Note: the PDK is modified. The flow below ran on IHP SG13G2 with a modified .lib file, in which the cells' delays, pin capacitances and power were randomly rescaled. The results are therefore not those of the original IHP SG13G2. The other PDK files (.lef, .gds, wire RC) are unchanged.

[src/rtl/hwpf_stride_pkg.sv]
// Shared types and defaults for the RPT stride prefetcher (hwpf_stride_rpt).
// Optional statistics counters are enabled with the HWPF_RPT_STATS_EN macro in the top.
package hwpf_stride_pkg;

    typedef enum logic [1:0] {
        RPT_INIT,
        RPT_TRAIN,
        RPT_STEADY
    } rpt_state_t;

    typedef enum logic {
        IDLE,
        ISSUE
    } rpt_issue_state_t;

    localparam int HWPF_NENTRIES    = 16;
    localparam int HWPF_TAG_W       = 39;
    localparam int HWPF_ADDR_W      = 64;
    localparam int HWPF_STRIDE_W    = 12;
    localparam int HWPF_CONF_THRESH = 3;
    localparam int HWPF_MAX_DEGREE  = 4;
    localparam int HWPF_PAGE_W      = 12;

    // A requested degree of zero still issues one prefetch.
    function automatic logic [3:0] clamp_degree(input logic [3:0] deg, input logic [3:0] max_deg);
        if (deg == 4'd0) return 4'd1;
        if (deg > max_deg) return max_deg;
        return deg;
    endfunction

endpackage

[src/rtl/hwpf_stride_rpt_issue.sv]
// Prefetch issue engine: walks base+stride DEGREE times over a valid/ready port,
// stopping early rather than crossing a page boundary.
module hwpf_stride_rpt_issue
    import hwpf_stride_pkg::*;
#(
    parameter int ADDR_W     = HWPF_ADDR_W,
    parameter int STRIDE_W   = HWPF_STRIDE_W,
    parameter int PAGE_W     = HWPF_PAGE_W,
    parameter int MAX_DEGREE = HWPF_MAX_DEGREE
) (
    input  logic                clk_i,
    input  logic                rst_i,
    input  logic                trig_i,
    input  logic [ADDR_W-1:0]   trig_addr_i,
    input  logic [STRIDE_W-1:0] trig_stride_i,
    input  logic [3:0]          degree_i,
    input  logic                pf_ready_i,
    output logic                pf_valid_o,
    output logic [ADDR_W-1:0]   pf_addr_o,
    output logic                busy_o,
    output logic                trig_acc_o,
    output logic                trig_drop_o
);

    function automatic logic [ADDR_W-1:0] sext(input logic [STRIDE_W-1:0] s);
        return {{(ADDR_W-STRIDE_W){s[STRIDE_W-1]}}, s};
    endfunction

    function automatic logic same_page(input logic [ADDR_W-1:0] a, input logic [ADDR_W-1:0] b);
        return a[ADDR_W-1:PAGE_W] == b[ADDR_W-1:PAGE_W];
    endfunction

    rpt_issue_state_t    state_q, state_d;
    logic [ADDR_W-1:0]   addr_q, addr_d;
    logic [STRIDE_W-1:0] stride_q, stride_d;
    logic [3:0]          cnt_q, cnt_d;
    logic [ADDR_W-1:0]   trig_nxt, run_nxt;

    assign trig_nxt = trig_addr_i + sext(trig_stride_i);
    assign run_nxt  = addr_q + sext(stride_q);

    // addr_q always holds the address currently offered, so the page check is
    // done one step ahead and an out-of-page address is never presented.
    always_comb begin
        state_d     = state_q;
        addr_d      = addr_q;
        stride_d    = stride_q;
        cnt_d       = cnt_q;
        trig_acc_o  = 1'b0;
        trig_drop_o = 1'b0;
        case (state_q)
            IDLE: begin
                if (trig_i) begin
                    if (same_page(trig_nxt, trig_addr_i)) begin
                        state_d    = ISSUE;
                        addr_d     = trig_nxt;
                        stride_d   = trig_stride_i;
                        cnt_d      = clamp_degree(degree_i, 4'(MAX_DEGREE));
                        trig_acc_o = 1'b1;
                    end else begin
                        trig_drop_o = 1'b1;
                    end
                end
            end
            ISSUE: begin
                trig_drop_o = trig_i;
                if (pf_ready_i) begin
                    if (cnt_q == 4'd1 || !same_page(run_nxt, addr_q)) begin
                        state_d = IDLE;
                    end else begin
                        addr_d = run_nxt;
                        cnt_d  = cnt_q - 4'd1;
                    end
                end
            end
            default: state_d = IDLE;
        endcase
    end

    always_ff @(posedge clk_i) begin
        if (rst_i) begin
            state_q <= IDLE;
            addr_q  <= '0;
            cnt_q   <= '0;
        end else begin
            state_q <= state_d;
            addr_q  <= addr_d;
            cnt_q   <= cnt_d;
        end
    end

    always_ff @(posedge clk_i) begin
        stride_q <= stride_d;
    end

    assign pf_valid_o = (state_q == ISSUE);
    assign busy_o     = (state_q == ISSUE);
    assign pf_addr_o  = addr_q;

endmodule

[src/rtl/hwpf_stride_rpt.sv]
// RPT stride prefetcher top: fully-associative per-PC stride table with LRU replacement.
// Define HWPF_RPT_STATS_EN to add stat_trig_o / stat_issued_o / stat_drop_o counters.
module hwpf_stride_rpt
    import hwpf_stride_pkg::*;
#(
    parameter int NENTRIES    = HWPF_NENTRIES,
    parameter int TAG_W       = HWPF_TAG_W,
    parameter int ADDR_W      = HWPF_ADDR_W,
    parameter int STRIDE_W    = HWPF_STRIDE_W,
    parameter int CONF_THRESH = HWPF_CONF_THRESH,
    parameter int MAX_DEGREE  = HWPF_MAX_DEGREE,
    parameter int PAGE_W      = HWPF_PAGE_W
) (
    input  logic              clk_i,
    input  logic              rst_i,
    input  logic              enable_i,
    input  logic [3:0]        degree_i,
    input  logic              snoop_valid_i,
    input  logic [TAG_W-1:0]  snoop_tag_i,
    input  logic [ADDR_W-1:0] snoop_addr_i,
    output logic              pf_valid_o,
    input  logic              pf_ready_i,
    output logic [ADDR_W-1:0] pf_addr_o,
    output logic              busy_o
`ifdef HWPF_RPT_STATS_EN
    ,
    output logic [31:0]       stat_trig_o,
    output logic [31:0]       stat_issued_o,
    output logic [31:0]       stat_drop_o
`endif
);

    localparam int AGE_W = $clog2(NENTRIES);

    typedef struct packed {
        logic                valid;
        logic [TAG_W-1:0]    tag;
        logic [ADDR_W-1:0]   last_addr;
        logic [STRIDE_W-1:0] stride;
        logic [2:0]          conf;
        rpt_state_t          state;
        logic [AGE_W-1:0]    age;
    } rpt_entry_t;

    rpt_entry_t tbl_q [NENTRIES];
    rpt_entry_t tbl_d [NENTRIES];

    logic              hit, inv_found, do_upd, trig;
    logic [AGE_W-1:0]  hit_idx, inv_idx, lru_idx, sel_idx;
    logic [AGE_W:0]    old_age;
    rpt_entry_t        cur, upd;
    logic [ADDR_W-1:0] delta, stride_ext;
    logic              delta_fits, stride_match;
    logic [2:0]        conf_inc;
    logic              trig_acc, trig_drop;

    assign do_upd = snoop_valid_i & enable_i;

    // Descending scan so the lowest matching index wins.
    always_comb begin
        hit       = 1'b0;
        hit_idx   = '0;
        inv_found = 1'b0;
        inv_idx   = '0;
        lru_idx   = '0;
        for (int i = NENTRIES - 1; i >= 0; i--) begin
            if (tbl_q[i].valid && tbl_q[i].tag == snoop_tag_i) begin
                hit     = 1'b1;
                hit_idx = AGE_W'(i);
            end
            if (!tbl_q[i].valid) begin
                inv_found = 1'b1;
                inv_idx   = AGE_W'(i);
            end
            if (tbl_q[i].valid && tbl_q[i].age == AGE_W'(NENTRIES - 1)) lru_idx = AGE_W'(i);
        end
    end

    // An invalid entry counts as older than every valid one, so all valid ages shift up.
    always_comb begin
        if (hit) begin
            sel_idx = hit_idx;
            old_age = {1'b0, tbl_q[hit_idx].age};
        end else if (inv_found) begin
            sel_idx = inv_idx;
            old_age = (AGE_W+1)'(NENTRIES);
        end else begin
            sel_idx = lru_idx;
            old_age = {1'b0, tbl_q[lru_idx].age};
        end
        cur = tbl_q[sel_idx];
    end

    assign delta        = snoop_addr_i - cur.last_addr;
    assign delta_fits   = (&delta[ADDR_W-1:STRIDE_W-1]) | ~(|delta[ADDR_W-1:STRIDE_W-1]);
    assign stride_ext   = {{(ADDR_W-STRIDE_W){cur.stride[STRIDE_W-1]}}, cur.stride};
    assign stride_match = (delta == stride_ext);
    assign conf_inc     = cur.conf + 3'd1;

    always_comb begin
        upd           = cur;
        trig          = 1'b0;
        upd.age       = '0;
        upd.last_addr = snoop_addr_i;
        if (!hit) begin
            upd.valid  = 1'b1;
            upd.tag    = snoop_tag_i;
            upd.stride = '0;
            upd.conf   = '0;
            upd.state  = RPT_INIT;
        end else if (!delta_fits) begin
            upd.state  = RPT_INIT;
            upd.stride = '0;
            upd.conf   = '0;
        end else begin
            case (cur.state)
                RPT_INIT: begin
                    upd.state  = RPT_TRAIN;
                    upd.stride = delta[STRIDE_W-1:0];
                    upd.conf   = '0;
                end
                RPT_TRAIN: begin
                    if (stride_match && cur.stride != '0) begin
                        upd.conf = conf_inc;
                        if (conf_inc == 3'(CONF_THRESH)) upd.state = RPT_STEADY;
                    end else begin
                        upd.stride = delta[STRIDE_W-1:0];
                        upd.conf   = '0;
                    end
                end
                RPT_STEADY: begin
                    if (stride_match) begin
                        trig = do_upd;
                    end else begin
                        upd.state  = RPT_TRAIN;
                        upd.stride = delta[STRIDE_W-1:0];
                        upd.conf   = '0;
                    end
                end
                default: upd.state = RPT_INIT;
            endcase
        end
    end

    always_comb begin
        tbl_d = tbl_q;
        if (do_upd) begin
            for (int i = 0; i < NENTRIES; i++) begin
                if (AGE_W'(i) == sel_idx) begin
                    tbl_d[i] = upd;
                end else if (tbl_q[i].valid && {1'b0, tbl_q[i].age} < old_age) begin
                    tbl_d[i].age = tbl_q[i].age + 1'b1;
                end
            end
        end
    end

    always_ff @(posedge clk_i) begin
        if (rst_i) begin
            for (int i = 0; i < NENTRIES; i++) begin
                tbl_q[i].valid <= 1'b0;
                tbl_q[i].age   <= '0;
                tbl_q[i].state <= RPT_INIT;
                tbl_q[i].conf  <= '0;
            end
        end else begin
            tbl_q <= tbl_d;
        end
    end

    hwpf_stride_rpt_issue #(
        .ADDR_W     (ADDR_W),
        .STRIDE_W   (STRIDE_W),
        .PAGE_W     (PAGE_W),
        .MAX_DEGREE (MAX_DEGREE)
    ) u_issue (
        .clk_i         (clk_i),
        .rst_i         (rst_i),
        .trig_i        (trig),
        .trig_addr_i   (snoop_addr_i),
        .trig_stride_i (cur.stride),
        .degree_i      (degree_i),
        .pf_ready_i    (pf_ready_i),
        .pf_valid_o    (pf_valid_o),
        .pf_addr_o     (pf_addr_o),
        .busy_o        (busy_o),
        .trig_acc_o    (trig_acc),
        .trig_drop_o   (trig_drop)
    );

`ifdef HWPF_RPT_STATS_EN
    logic [31:0] stat_trig_q, stat_issued_q, stat_drop_q;

    always_ff @(posedge clk_i) begin
        if (rst_i) begin
            stat_trig_q   <= '0;
            stat_issued_q <= '0;
            stat_drop_q   <= '0;
        end else begin
            stat_trig_q   <= stat_trig_q + 32'(trig_acc);
            stat_issued_q <= stat_issued_q + 32'(pf_valid_o & pf_ready_i);
            stat_drop_q   <= stat_drop_q + 32'(trig_drop);
        end
    end

    assign stat_trig_o   = stat_trig_q;
    assign stat_issued_o = stat_issued_q;
    assign stat_drop_o   = stat_drop_q;
`else
    logic unused_stats;
    assign unused_stats = trig_acc ^ trig_drop;
`endif

endmodule
[config.mk]
export PLATFORM = ihp-sg13g2
export DESIGN_NAME = hwpf_stride_rpt
export DESIGN_NICKNAME = d
export VERILOG_FILES = /design/src/rtl/hwpf_stride_pkg.sv /design/src/rtl/hwpf_stride_rpt_issue.sv /design/src/rtl/hwpf_stride_rpt.sv
export SDC_FILE = /design/constraint.sdc
export NUM_CORES = 2
export LEC_CHECK = 0
export BUFFER_PORTS_ARGS = -buffer_cell sg13g2_buf_2
export CORE_MARGIN = 24
export CORE_UTILIZATION = 50
export CTS_BUF_LIST = sg13g2_buf_8 sg13g2_buf_16
export CTS_CLUSTER_SIZE = 4
export DETAILED_ROUTE_END_ITERATION = 10
export GPL_TIMING_DRIVEN = 0
export LIB_FILES = /design/modified/sg13g2_stdcell_typ_1p20V_25C.lib
export PLACE_DENSITY = 0.75
export SYNTH_ARGS = -nofsm -noshare
export SYNTH_HDL_FRONTEND = slang
export SYNTH_SLANG_ARGS = --single-unit
[constraint.sdc]
create_clock -name clk_i -period 10.85 [get_ports clk_i]
set_input_delay 1.6275 -clock clk_i [delete_from_list [all_inputs] [get_ports clk_i]]
set_output_delay 1.6275 -clock clk_i [all_outputs]
set_load 0.05 [all_outputs]
[ihp-sg13g2_excerpts/config.mk]
# Excerpt of ihp-sg13g2/config.mk
# The design's config.mk overrides what is set with ?=.
export DONT_USE_CELLS += \
sg13g2_lgcp_1 \
sg13g2_sighold \
sg13g2_slgcp_1 \
sg13g2_dfrbp_2
export MIN_ROUTING_LAYER    ?= Metal2
export MAX_ROUTING_LAYER    ?= Metal5
[ihp-sg13g2_excerpts/tech.lef]
# Excerpt of ihp-sg13g2/lef/sg13g2_tech.lef
LAYER Metal2
  TYPE ROUTING ;
  DIRECTION VERTICAL ;
  PITCH 0.48 ;
  WIDTH 0.20 ;
END Metal2
LAYER Metal3
  TYPE ROUTING ;
  DIRECTION HORIZONTAL ;
  PITCH 0.42 ;
  WIDTH 0.20 ;
END Metal3
LAYER Metal4
  TYPE ROUTING ;
  DIRECTION VERTICAL ;
  PITCH 0.48 ;
  WIDTH 0.20 ;
END Metal4
LAYER Metal5
  TYPE ROUTING ;
  DIRECTION HORIZONTAL ;
  PITCH 0.42 ;
  WIDTH 0.20 ;
END Metal5
# Excerpt of ihp-sg13g2/lef/sg13g2_stdcell.lef
SITE CoreSite
  CLASS CORE ;
  SIZE 0.48 BY 3.78 ;
END CoreSite
[ihp-sg13g2_excerpts/setRC.tcl]
# Excerpt of ihp-sg13g2/setRC.tcl
# Resistance in kohm and capacitance in pF, per um of wire. Final timing uses extracted values instead.
set_layer_rc -layer Metal2 -resistance 2.53519E-03 -capacitance 1.69121E-04
set_layer_rc -layer Metal3 -resistance 1.54329E-03 -capacitance 1.82832E-04
set_layer_rc -layer Metal4 -resistance 6.31424E-04 -capacitance 1.66454E-04
set_layer_rc -layer Metal5 -resistance 6.84051E-04 -capacitance 8.57431E-05
set_wire_rc -signal -resistance 2.07259E-03 -capacitance 1.73072E-04
set_wire_rc -clock -resistance 2.48603E-03 -capacitance 1.44812E-04
[ihp-sg13g2_excerpts/modified/cells.lib]
/* modified .lib: these are not the original PDK's values */
/* An excerpt, not the whole library; the values are the modified ones that the flow read. It holds,
   for a selection of cell families, the type with the most instances after synthesis. Some cells of
   the worst setup path after synthesis are included. Delay tables are given for some arcs of that
   path, cut to the rows and columns near its slews and loads. Of an arc's conditions, only those
   that set its delay on the path are kept. The other tables are samples, cut to their first index
   points. Other cells, attributes and tables are omitted. */
/* /design/modified/sg13g2_stdcell_typ_1p20V_25C.lib (modified) */
library (sg13g2_stdcell_typ_1p20V_25C) {
  delay_model : table_lookup;
  capacitive_load_unit (1,pf);
  leakage_power_unit : "1pW";
  time_unit : "1ns";
  voltage_unit : "1V";
  nom_voltage : 1.2;
  power_lut_template (POWER_7x7ds1) {
    variable_1 : input_transition_time;
    variable_2 : total_output_net_capacitance;
  }
  lu_table_template (TIMING_DELAY_7x7ds1) {
    variable_1 : input_net_transition;
    variable_2 : total_output_net_capacitance;
  }
  power_lut_template (passive_POWER_7x1ds1) {
    variable_1 : input_transition_time;
  }
  cell (sg13g2_a21o_1) {
    area : 12.7008;
    pin (X) {
      direction : "output";
      function : "((A1*A2)+B1)";
      max_capacitance : 0.3;
      timing () {
        related_pin : "B1";
        timing_sense : positive_unate;
        timing_type : combinational;
        when : "(A1 * !A2)";
        cell_fall (TIMING_DELAY_7x7ds1) {
          index_1 ("0.0186, 0.0966, 0.174");
          index_2 ("0.001, 0.0234, 0.039");
          values ( \
            "0.091943, 0.157848, 0.194515", \
            "0.125001, 0.191286, 0.228277", \
            "0.149081, 0.216915, 0.254103" \
          );
        }
      }
    }
    pin (A1) {
      direction : "input";
      capacitance : 0.00241865;
    }
    pin (A2) {
      direction : "input";
      capacitance : 0.00249853;
    }
    pin (B1) {
      direction : "input";
      capacitance : 0.00234215;
    }
  }
  cell (sg13g2_a21oi_1) {
    area : 9.072;
    cell_leakage_power : 68.6862;
    pin (Y) {
      direction : "output";
      function : "!((A1*A2)+B1)";
      max_capacitance : 0.3;
    }
    pin (A1) {
      direction : "input";
      capacitance : 0.00268239;
    }
    pin (A2) {
      direction : "input";
      capacitance : 0.00271405;
    }
    pin (B1) {
      direction : "input";
      capacitance : 0.00256168;
    }
  }
  cell (sg13g2_and2_1) {
    area : 9.072;
    cell_leakage_power : 64.6767;
    pin (X) {
      direction : "output";
      function : "(A*B)";
      max_capacitance : 0.3;
    }
    pin (A) {
      direction : "input";
      capacitance : 0.00211032;
    }
    pin (B) {
      direction : "input";
      capacitance : 0.00210498;
    }
  }
  cell (sg13g2_and4_1) {
    area : 14.5152;
    pin (X) {
      direction : "output";
      function : "(A*B*C*D)";
      max_capacitance : 0.3;
      timing () {
        related_pin : "A";
        timing_sense : positive_unate;
        timing_type : combinational;
        cell_fall (TIMING_DELAY_7x7ds1) {
          index_1 ("0.0186, 0.0966");
          index_2 ("0.001, 0.0234, 0.039");
          values ( \
            "0.0533781, 0.101249, 0.130512", \
            "0.0833983, 0.13236, 0.161753" \
          );
        }
      }
    }
    pin (A) {
      direction : "input";
      capacitance : 0.00196691;
    }
    pin (B) {
      direction : "input";
      capacitance : 0.00207151;
    }
    pin (C) {
      direction : "input";
      capacitance : 0.00206769;
    }
    pin (D) {
      direction : "input";
      capacitance : 0.00207429;
    }
  }
  cell (sg13g2_buf_1) {
    area : 7.2576;
    cell_leakage_power : 81.6346;
    pin (X) {
      direction : "output";
      function : "A";
      max_capacitance : 0.3;
    }
    pin (A) {
      direction : "input";
      capacitance : 0.00233129;
    }
  }
  cell (sg13g2_buf_8) {
    area : 23.5872;
    pin (X) {
      direction : "output";
      function : "A";
      max_capacitance : 2.4;
      timing () {
        related_pin : "A";
        timing_sense : positive_unate;
        timing_type : combinational;
        cell_rise (TIMING_DELAY_7x7ds1) {
          index_1 ("0.0186, 0.0966, 0.174, 0.3294");
          index_2 ("0.001, 0.1872");
          values ( \
            "0.049166, 0.113266", \
            "0.0824371, 0.147572", \
            "0.104083, 0.170945", \
            "0.135383, 0.206173" \
          );
        }
      }
    }
    pin (A) {
      direction : "input";
      capacitance : 0.00882275;
    }
  }
  cell (sg13g2_dfrbpq_1) {
    area : 48.9888;
    cell_leakage_power : 245.048;
    pin (Q) {
      direction : "output";
      function : "IQ";
      max_capacitance : 0.3;
      timing () {
        related_pin : "CLK";
        timing_sense : non_unate;
        timing_type : rising_edge;
        cell_rise (TIMING_DELAY_7x7ds1) {
          index_1 ("0.0186, 0.0966");
          index_2 ("0.001, 0.0234");
          values ( \
            "0.121923, 0.172814", \
            "0.151229, 0.202568" \
          );
        }
      }
    }
    pin (CLK) {
      direction : "input";
      capacitance : 0.0034344;
      internal_power () {
        rise_power (passive_POWER_7x1ds1) {
          index_1 ("0.0186, 0.0966");
          values ( \
            "0.00883744, 0.0085284" \
          );
        }
      }
    }
    pin (D) {
      direction : "input";
      capacitance : 0.00176033;
    }
    pin (RESET_B) {
      direction : "input";
      capacitance : 0.00630746;
    }
    ff (IQ,IQN) {
      clear : "RESET_B'";
      clocked_on : "CLK";
      next_state : "D";
    }
  }
  cell (sg13g2_inv_1) {
    area : 5.4432;
    cell_leakage_power : 27.0914;
    pin (Y) {
      direction : "output";
      function : "!(A)";
      max_capacitance : 0.3;
      timing () {
        related_pin : "A";
        timing_sense : negative_unate;
        timing_type : combinational;
        cell_rise (TIMING_DELAY_7x7ds1) {
          index_1 ("0.0186, 0.0966, 0.174");
          index_2 ("0.001, 0.0234, 0.039");
          values ( \
            "0.0115162, 0.0475423, 0.0717567", \
            "0.0223067, 0.0713322, 0.0965115", \
            "0.0276972, 0.0901768, 0.118293" \
          );
        }
      }
    }
    pin (A) {
      direction : "input";
      capacitance : 0.00306817;
    }
  }
  cell (sg13g2_mux2_1) {
    area : 18.144;
    cell_leakage_power : 120.706;
    pin (X) {
      direction : "output";
      function : "(!S*A0)+(S*A1)";
      max_capacitance : 0.3;
      timing () {
        related_pin : "A0";
        timing_sense : positive_unate;
        timing_type : combinational;
        cell_rise (TIMING_DELAY_7x7ds1) {
          index_1 ("0.0186, 0.0966");
          index_2 ("0.001, 0.0234, 0.039");
          values ( \
            "0.0443246, 0.0839456, 0.10885", \
            "0.0642493, 0.104057, 0.129016" \
          );
        }
      }
      internal_power () {
        related_pin : "S";
        rise_power (POWER_7x7ds1) {
          index_1 ("0.0186, 0.0966");
          index_2 ("0.001, 0.0234, 0.039");
          values ( \
            "0.00916754, 0.00955194, 0.00957972", \
            "0.00907528, 0.0094402, 0.00949918" \
          );
        }
      }
    }
    pin (A0) {
      direction : "input";
      capacitance : 0.00319763;
    }
    pin (A1) {
      direction : "input";
      capacitance : 0.0033173;
    }
    pin (S) {
      direction : "input";
      capacitance : 0.00580786;
    }
  }
  cell (sg13g2_nand2_1) {
    area : 7.2576;
    cell_leakage_power : 35.7481;
    pin (Y) {
      direction : "output";
      function : "!(A*B)";
      max_capacitance : 0.3;
    }
    pin (A) {
      direction : "input";
      capacitance : 0.0023376;
    }
    pin (B) {
      direction : "input";
      capacitance : 0.00241228;
    }
  }
  cell (sg13g2_nand4_1) {
    area : 10.8864;
    pin (Y) {
      direction : "output";
      function : "!(A*B*C*D)";
      max_capacitance : 0.3;
      timing () {
        related_pin : "C";
        timing_sense : negative_unate;
        timing_type : combinational;
        cell_fall (TIMING_DELAY_7x7ds1) {
          index_1 ("0.0186, 0.0966");
          index_2 ("0.001, 0.0234");
          values ( \
            "0.0514733, 0.167124", \
            "0.068146, 0.186616" \
          );
        }
      }
    }
    pin (A) {
      direction : "input";
      capacitance : 0.00232553;
    }
    pin (B) {
      direction : "input";
      capacitance : 0.00243838;
    }
    pin (C) {
      direction : "input";
      capacitance : 0.00245355;
    }
    pin (D) {
      direction : "input";
      capacitance : 0.00242947;
    }
  }
  cell (sg13g2_nor2_1) {
    area : 7.2576;
    cell_leakage_power : 71.3142;
    pin (Y) {
      direction : "output";
      function : "!(A+B)";
      max_capacitance : 0.3;
      timing () {
        related_pin : "A";
        timing_sense : negative_unate;
        timing_type : combinational;
        cell_rise (TIMING_DELAY_7x7ds1) {
          index_1 ("0.0186, 0.0966");
          index_2 ("0.001, 0.0234");
          values ( \
            "0.0272661, 0.112396", \
            "0.0426469, 0.132626" \
          );
        }
      }
    }
    pin (A) {
      direction : "input";
      capacitance : 0.00301027;
    }
    pin (B) {
      direction : "input";
      capacitance : 0.00288987;
    }
  }
  cell (sg13g2_o21ai_1) {
    area : 9.072;
    cell_leakage_power : 83.5824;
    pin (Y) {
      direction : "output";
      function : "!((A1+A2)*B1)";
      max_capacitance : 0.3;
      timing () {
        related_pin : "A2";
        timing_sense : negative_unate;
        timing_type : combinational;
        cell_rise (TIMING_DELAY_7x7ds1) {
          index_1 ("0.0186, 0.0966, 0.174");
          index_2 ("0.001, 0.0234");
          values ( \
            "0.0526354, 0.194728", \
            "0.0791077, 0.226793", \
            "0.0976878, 0.258116" \
          );
        }
      }
      internal_power () {
        related_pin : "B1";
        rise_power (POWER_7x7ds1) {
          index_1 ("0.0186, 0.0966");
          index_2 ("0.001, 0.0234");
          values ( \
            "0.00136365, 0.00177718", \
            "0.00124016, 0.00158713" \
          );
        }
      }
    }
    pin (A1) {
      direction : "input";
      capacitance : 0.00333783;
    }
    pin (A2) {
      direction : "input";
      capacitance : 0.00330719;
    }
    pin (B1) {
      direction : "input";
      capacitance : 0.00317753;
    }
  }
  cell (sg13g2_or2_1) {
    area : 9.072;
    cell_leakage_power : 82.7244;
    pin (X) {
      direction : "output";
      function : "(A+B)";
      max_capacitance : 0.3;
    }
    pin (A) {
      direction : "input";
      capacitance : 0.00311063;
    }
    pin (B) {
      direction : "input";
      capacitance : 0.00289437;
    }
  }
  cell (sg13g2_or4_1) {
    area : 14.5152;
    pin (X) {
      direction : "output";
      function : "(A+B+C+D)";
      max_capacitance : 0.3;
      timing () {
        related_pin : "A";
        timing_sense : positive_unate;
        timing_type : combinational;
        cell_fall (TIMING_DELAY_7x7ds1) {
          index_1 ("0.0186, 0.0966");
          index_2 ("0.001, 0.0234");
          values ( \
            "0.109932, 0.161242", \
            "0.125381, 0.176679" \
          );
        }
      }
    }
    pin (A) {
      direction : "input";
      capacitance : 0.00326069;
    }
    pin (B) {
      direction : "input";
      capacitance : 0.00314641;
    }
    pin (C) {
      direction : "input";
      capacitance : 0.00310513;
    }
    pin (D) {
      direction : "input";
      capacitance : 0.00300169;
    }
  }
  cell (sg13g2_tiehi) {
    area : 7.2576;
    cell_leakage_power : 33.6783;
    pin (L_HI) {
      direction : "output";
      function : "1";
    }
  }
  cell (sg13g2_xnor2_1) {
    area : 14.5152;
    cell_leakage_power : 153.866;
    pin (Y) {
      direction : "output";
      function : "!(A^B)";
      max_capacitance : 0.3;
      timing () {
        related_pin : "A";
        timing_sense : positive_unate;
        timing_type : combinational;
        when : "B";
        cell_rise (TIMING_DELAY_7x7ds1) {
          index_1 ("0.0186, 0.0966, 0.174");
          index_2 ("0.001, 0.0234, 0.039");
          values ( \
            "0.0743833, 0.143721, 0.187845", \
            "0.105988, 0.17633, 0.220672", \
            "0.127607, 0.199083, 0.243595" \
          );
        }
      }
    }
    pin (A) {
      direction : "input";
      capacitance : 0.00455365;
    }
    pin (B) {
      direction : "input";
      capacitance : 0.00412153;
    }
  }
}
# results with the modified .lib
==> Use of the excerpt's cells after synthesis <==
{ "synth_cells_by_type": {"columns": ["cell_type", "n", "total_area_um2"], "rows": [
  ["dfrbpq_1", 2081, 101945.7],
  ["o21ai_1", 1445, 13109.0],
  ["nand2_1", 1406, 10204.2],
  ["mux2_1", 1061, 19250.8],
  ["buf_1", 979, 7105.2],
  ["xnor2_1", 692, 10044.5],
  ["nor2_1", 485, 3519.9],
  ["nand4_1", 446, 4855.3],
  ["a21oi_1", 356, 3229.6],
  ["inv_1", 194, 1056.0],
  ["and2_1", 190, 1723.7],
  ["buf_8", 173, 4080.6],
  ["a21o_1", 105, 1333.6],
  ["or2_1", 84, 762.0],
  ["and4_1", 47, 682.2],
  ["or4_1", 20, 290.3],
  ["tiehi", 1, 7.3],
  ["other types (23)", 2135, 29584.8],
  ["all cells", 11900, 212784.8]
]} }

==> Worst setup path after synthesis, arc by arc <==
No wires, ideal clock.
{ "synth_path_start": {"path_type": "in2reg", "port_arrival_ns": 1.6275} }
{ "synth_path_arcs": {"columns": ["cell_type", "arc", "edges", "in_slew_ns", "fanout", "load_pF", "arc_delay_ns", "out_arrival_ns"], "rows": [
  ["buf_8", "A->X", "rise->rise", 0.0000, 10, 0.0429, 0.0556, 1.6831],
  ["xnor2_1", "A->Y", "rise->rise", 0.0298, 2, 0.0049, 0.0910, 1.7742],
  ["nand4_1", "C->Y", "rise->fall", 0.0740, 1, 0.0032, 0.0751, 1.8493],
  ["or4_1", "A->X", "fall->fall", 0.0531, 1, 0.0023, 0.1197, 1.9690],
  ["buf_1", "A->X", "fall->fall", 0.0236, 3, 0.0092, 0.0661, 2.0351],
  ["or4_1", "A->X", "fall->fall", 0.0338, 1, 0.0020, 0.1152, 2.1503],
  ["and4_1", "A->X", "fall->fall", 0.0229, 1, 0.0087, 0.0715, 2.2217],
  ["buf_8", "A->X", "fall->fall", 0.0344, 9, 0.0216, 0.0685, 2.2903],
  ["and4_1", "B->X", "fall->fall", 0.0213, 1, 0.0087, 0.0757, 2.3660],
  ["buf_8", "A->X", "fall->fall", 0.0343, 3, 0.0091, 0.0646, 2.4305],
  ["o21ai_1", "A2->Y", "fall->rise", 0.0173, 1, 0.0090, 0.1027, 2.5332],
  ["buf_8", "A->X", "rise->rise", 0.1131, 6, 0.0180, 0.0930, 2.6263],
  ["[23 not listed]", null, null, null, null, null, null, null],
  ["xor2_1", "B->X", "rise->rise", 0.0306, 2, 0.0049, 0.1041, 4.8007],
  ["and4_1", "A->X", "rise->rise", 0.0746, 1, 0.0021, 0.1171, 4.9178],
  ["and4_1", "B->X", "rise->rise", 0.0302, 2, 0.0043, 0.1210, 5.0388],
  ["and3_1", "C->X", "rise->rise", 0.0369, 1, 0.0027, 0.0971, 5.1360],
  ["a22oi_1", "A1->Y", "rise->fall", 0.0277, 1, 0.0036, 0.0608, 5.1967],
  ["buf_4", "A->X", "fall->fall", 0.0723, 4, 0.0112, 0.0839, 5.2807],
  ["or2_1", "A->X", "fall->fall", 0.0226, 1, 0.0087, 0.0687, 5.3493],
  ["buf_8", "A->X", "fall->fall", 0.0266, 7, 0.0183, 0.0642, 5.4136],
  ["and2_2", "A->X", "fall->fall", 0.0200, 1, 0.0173, 0.0783, 5.4918],
  ["buf_16", "A->X", "fall->fall", 0.0356, 8, 0.0738, 0.0741, 5.5659],
  ["a21o_1", "B1->X", "fall->fall", 0.0265, 1, 0.0026, 0.1001, 5.6660],
  ["a221oi_1", "A2->Y", "fall->rise", 0.0272, 1, 0.0018, 0.1312, 5.7973]
]} }
{ "synth_capture": {"arrival_ns": 5.7973, "required_ns": 10.7410, "slack_ns": 4.9437} }

# results with the modified .lib
==> flow_summary.ini <==
[route]
wl_metal2_mm = 289.4
drcViolationCount = 0
wl_per_cell_um = 48.42
dr.pass1.iters = 6
via_per_inst = 7.159
routed_wl_mm = 759.0
antenna_left = 0
wl_metal3_mm = 337.4
vias = 112200
wl_metal4_mm = 109.5
drt-initial-drc-count = 13090

[cells_and_area]
fin_nets = 15720
final_cell_mix = dfrbpq_1 (2081), tiehi (2081), buf_1 (1767), o21ai_1 (1445), nand2_1 (1406)
syn2layout_area_growth_pct = 26.11
layout-drive-gt1-share_pct = 9.351

[outcome]
outcome = complete, but fails checks
violations = fanout limit, setup timing

[clocking]
cts_buffers = 666
cts_tree = built
clk_pin_slew_ps = 20
cts_root_buffer = buf_16
htree_levels = 7
insertion_delay_ps = 440
cts_max_path_buffers = 4
cts_hold_buffers = 0
cts.sinks = 2081

[placed_design]
place_congestion = 0.5557
port_buffers = 84
place_hpwl_mm = 585.3

[timing]
final.setup.worst_slack_ps = -53.63
relSlewSlack_pct = 64.69
grt_setup_unrepaired = false
max_freq_mhz = 91.71
fin_setup_tns_ps = -390.7
fin_crit_sh_pct = 100.5
tightest_slew_ps = 885.3
final.min_clock_period_ps = 10900
drv_slew = 0
setup_violations = 9
fin_skew_ps = 32.47
hold_viol = 0
drv_fanout = 2

[global_routing]
antenna_found_initial = 23
use_metal4_pct = 5.286
grt_pass1_vias = 102900
globalRoute.busiestLayer = Metal2
grt_use_metal3_pct = 31.20
grt_max_degree = 17
track_usage_pct = 19.06
grt-ovfl-total = 0
grt_pass1_wl_mm = 1009
grt_use_metal2_pct = 39.10

[logic_synthesis]
ys_ff_latch = 2081
synth_comb_area_leader = simple AND/OR/NAND/NOR gates
ys_types = 40
synth_xor_area_share_pct = 4.993
ys.flop_type = dfrbpq_1
synthCells = 11900
synth_top_area_share_pct = 47.91
synth_compound_area_share_pct = 10.77
synth.area.mux_share_pct = 12.56
synth_area_mm2 = 0.2128
yosys.area_share.simple_pct = 15.54
netlist_top_cells_area = dfrbpq_1 (48%), mux2_1 (9.0%), o21ai_1 (6.2%)
avgSynthCellArea_um2 = 17.88
yosysWarnings = 1
yosysTopAreaCell = dfrbpq_1
synth_seq_area_share_pct = 47.91

[power]
power_leakage_nw = 7016
ir_worst_vdd_v = 0.005271
power_density_mw_per_mm2 = 99.15
power_w = 0.02661

[floorplan]
die_w_um = 700.4
die-area_mm2 = 0.4905
tapCellCount = 0
fp.dieH_um = 700.4
ioPinCount = 178
placementRows = 171
start_util_pct = 50.47
core_mm2 = 0.4216

[flow_run]
maxCapViolations = 0

[worst_setup_path]
cp_slowest_stage_delay_ps = 380
critPathMostFrequentCell = buf_2
path_class = in2reg
cp-start-kind = input pin
cp-end-kind = flip-flop
critPathArrivalTime_ps = 11230
slowest_stage = buf_1
worstPathRequired_ps = 11180
path_max_fanout = 8
cpLargestDelayFamily = buffers and inverters
cp_num_buf_inv = 49

[min_path]
hp-class = reg2reg
cell usage after synthesis, types with 196 or more instances:
master and number:
nand2_1 1406, buf_1 979, a21oi_1 356, nand3_1 216
mux2_1 1061, o21ai_1 1445, xnor2_1 692, dfrbpq_1 2081
a22oi_1 309, nand4_1 446, mux4_1 196, nor2_1 485
nand2b_1 388
stage by stage:
step / setup WS [ps] / utilization (%) / cell area, um2 / hold WS, ps / cells
2_1_floorplan: 4944 / - / 227900 / 198.0 / 13980
3_3_place_gp: 2092 / 54.23 / 228700 / 205.2 / 14060
3_5_place_dp: -3627 / 55.72 / 235000 / 209.0 / 14930
4_1_cts: 2.220 / 63.61 / 268200 / 212.9 / 15660
5_1_grt: 17.34 / 63.64 / 268300 / 216.6 / 15680
6_report: -53.63 / 63.64 / 268300 / 212.8 / 15680
registers in the layout, indices dropped and copies added, names as in the netlist:
name               flops
u_issue.busy_o         1
u_issue.cnt_q          4
u_issue.stride_q      12
tbl_q               2000
u_issue.pf_addr_o     64
per-layer routing:
| layer | vias to the layer above | part of all wire, % |
|---|---|---|
| Metal1 | 48730 | - |
| Metal5 | - | 3.0 |
| Metal4 | 852 | 14 |
| Metal3 | 9636 | 44 |
| Metal2 | 53010 | 38 |
cell type report:
type                    count  area [um2]
clock buffers             729       33070
inverters                 194        1056
plain buffers            1494       16430
diodes                     11       59.88
flip-flops and latches   2081      101900
multi-input cells        8129       93370
fillers                 19410      153300
repair buffers            956        7299
clock inverters             2       12.70
tie cells                2081       15100
power breakdown:
part	internal [W]	switching (W)	total, W
Combinational	0.000660	0.00111	0.00177
Sequential	0.00855	0.0000839	0.00864
Clock	0.0124	0.00383	0.0162
Total	0.0216	0.00502	0.0266
worst reg2reg max path, delay by kind of cell (launching register included):
family | cells | stage delay, ps
DFF | 1 | 150
muxes | 2 | 270
buffers and inverters | 36 | 6370
and+or+nand+nor | 11 | 1190
AOI/OAI and AO/OA | 4 | 690
xor gates and xnor gates | 2 | 490
worst paths after layout:
check | from | depth (start not counted) | endpoint | slack, ps
worst min register to register | tbl_q[184] | 2 | tbl_q[184] | 210
worst min-delay path | tbl_q[184] | 2 | tbl_q[184] | 210
worst max register to register | tbl_q[340] | 55 | tbl_q[768] | 1560
worst max-delay path | snoop_tag_i[27] | 59 | tbl_q[1937] | -50
logic make-up after synthesis:
group                     Yosys count
DFF                              2081
AOI/OAI and AO/OA                2346
muxes                            1257
xor gates and xnor gates          732
and+or+nand+nor                  3794
other                               1
buffers and inverters            1689
timing repair:
item / CTS / global route
pin swaps: 1 / 3
setup endpoints to repair: 1277 / 948
setup buffers: 1 / 2
resized for setup: 70 / 22
(Power assumes the default switching activity.)
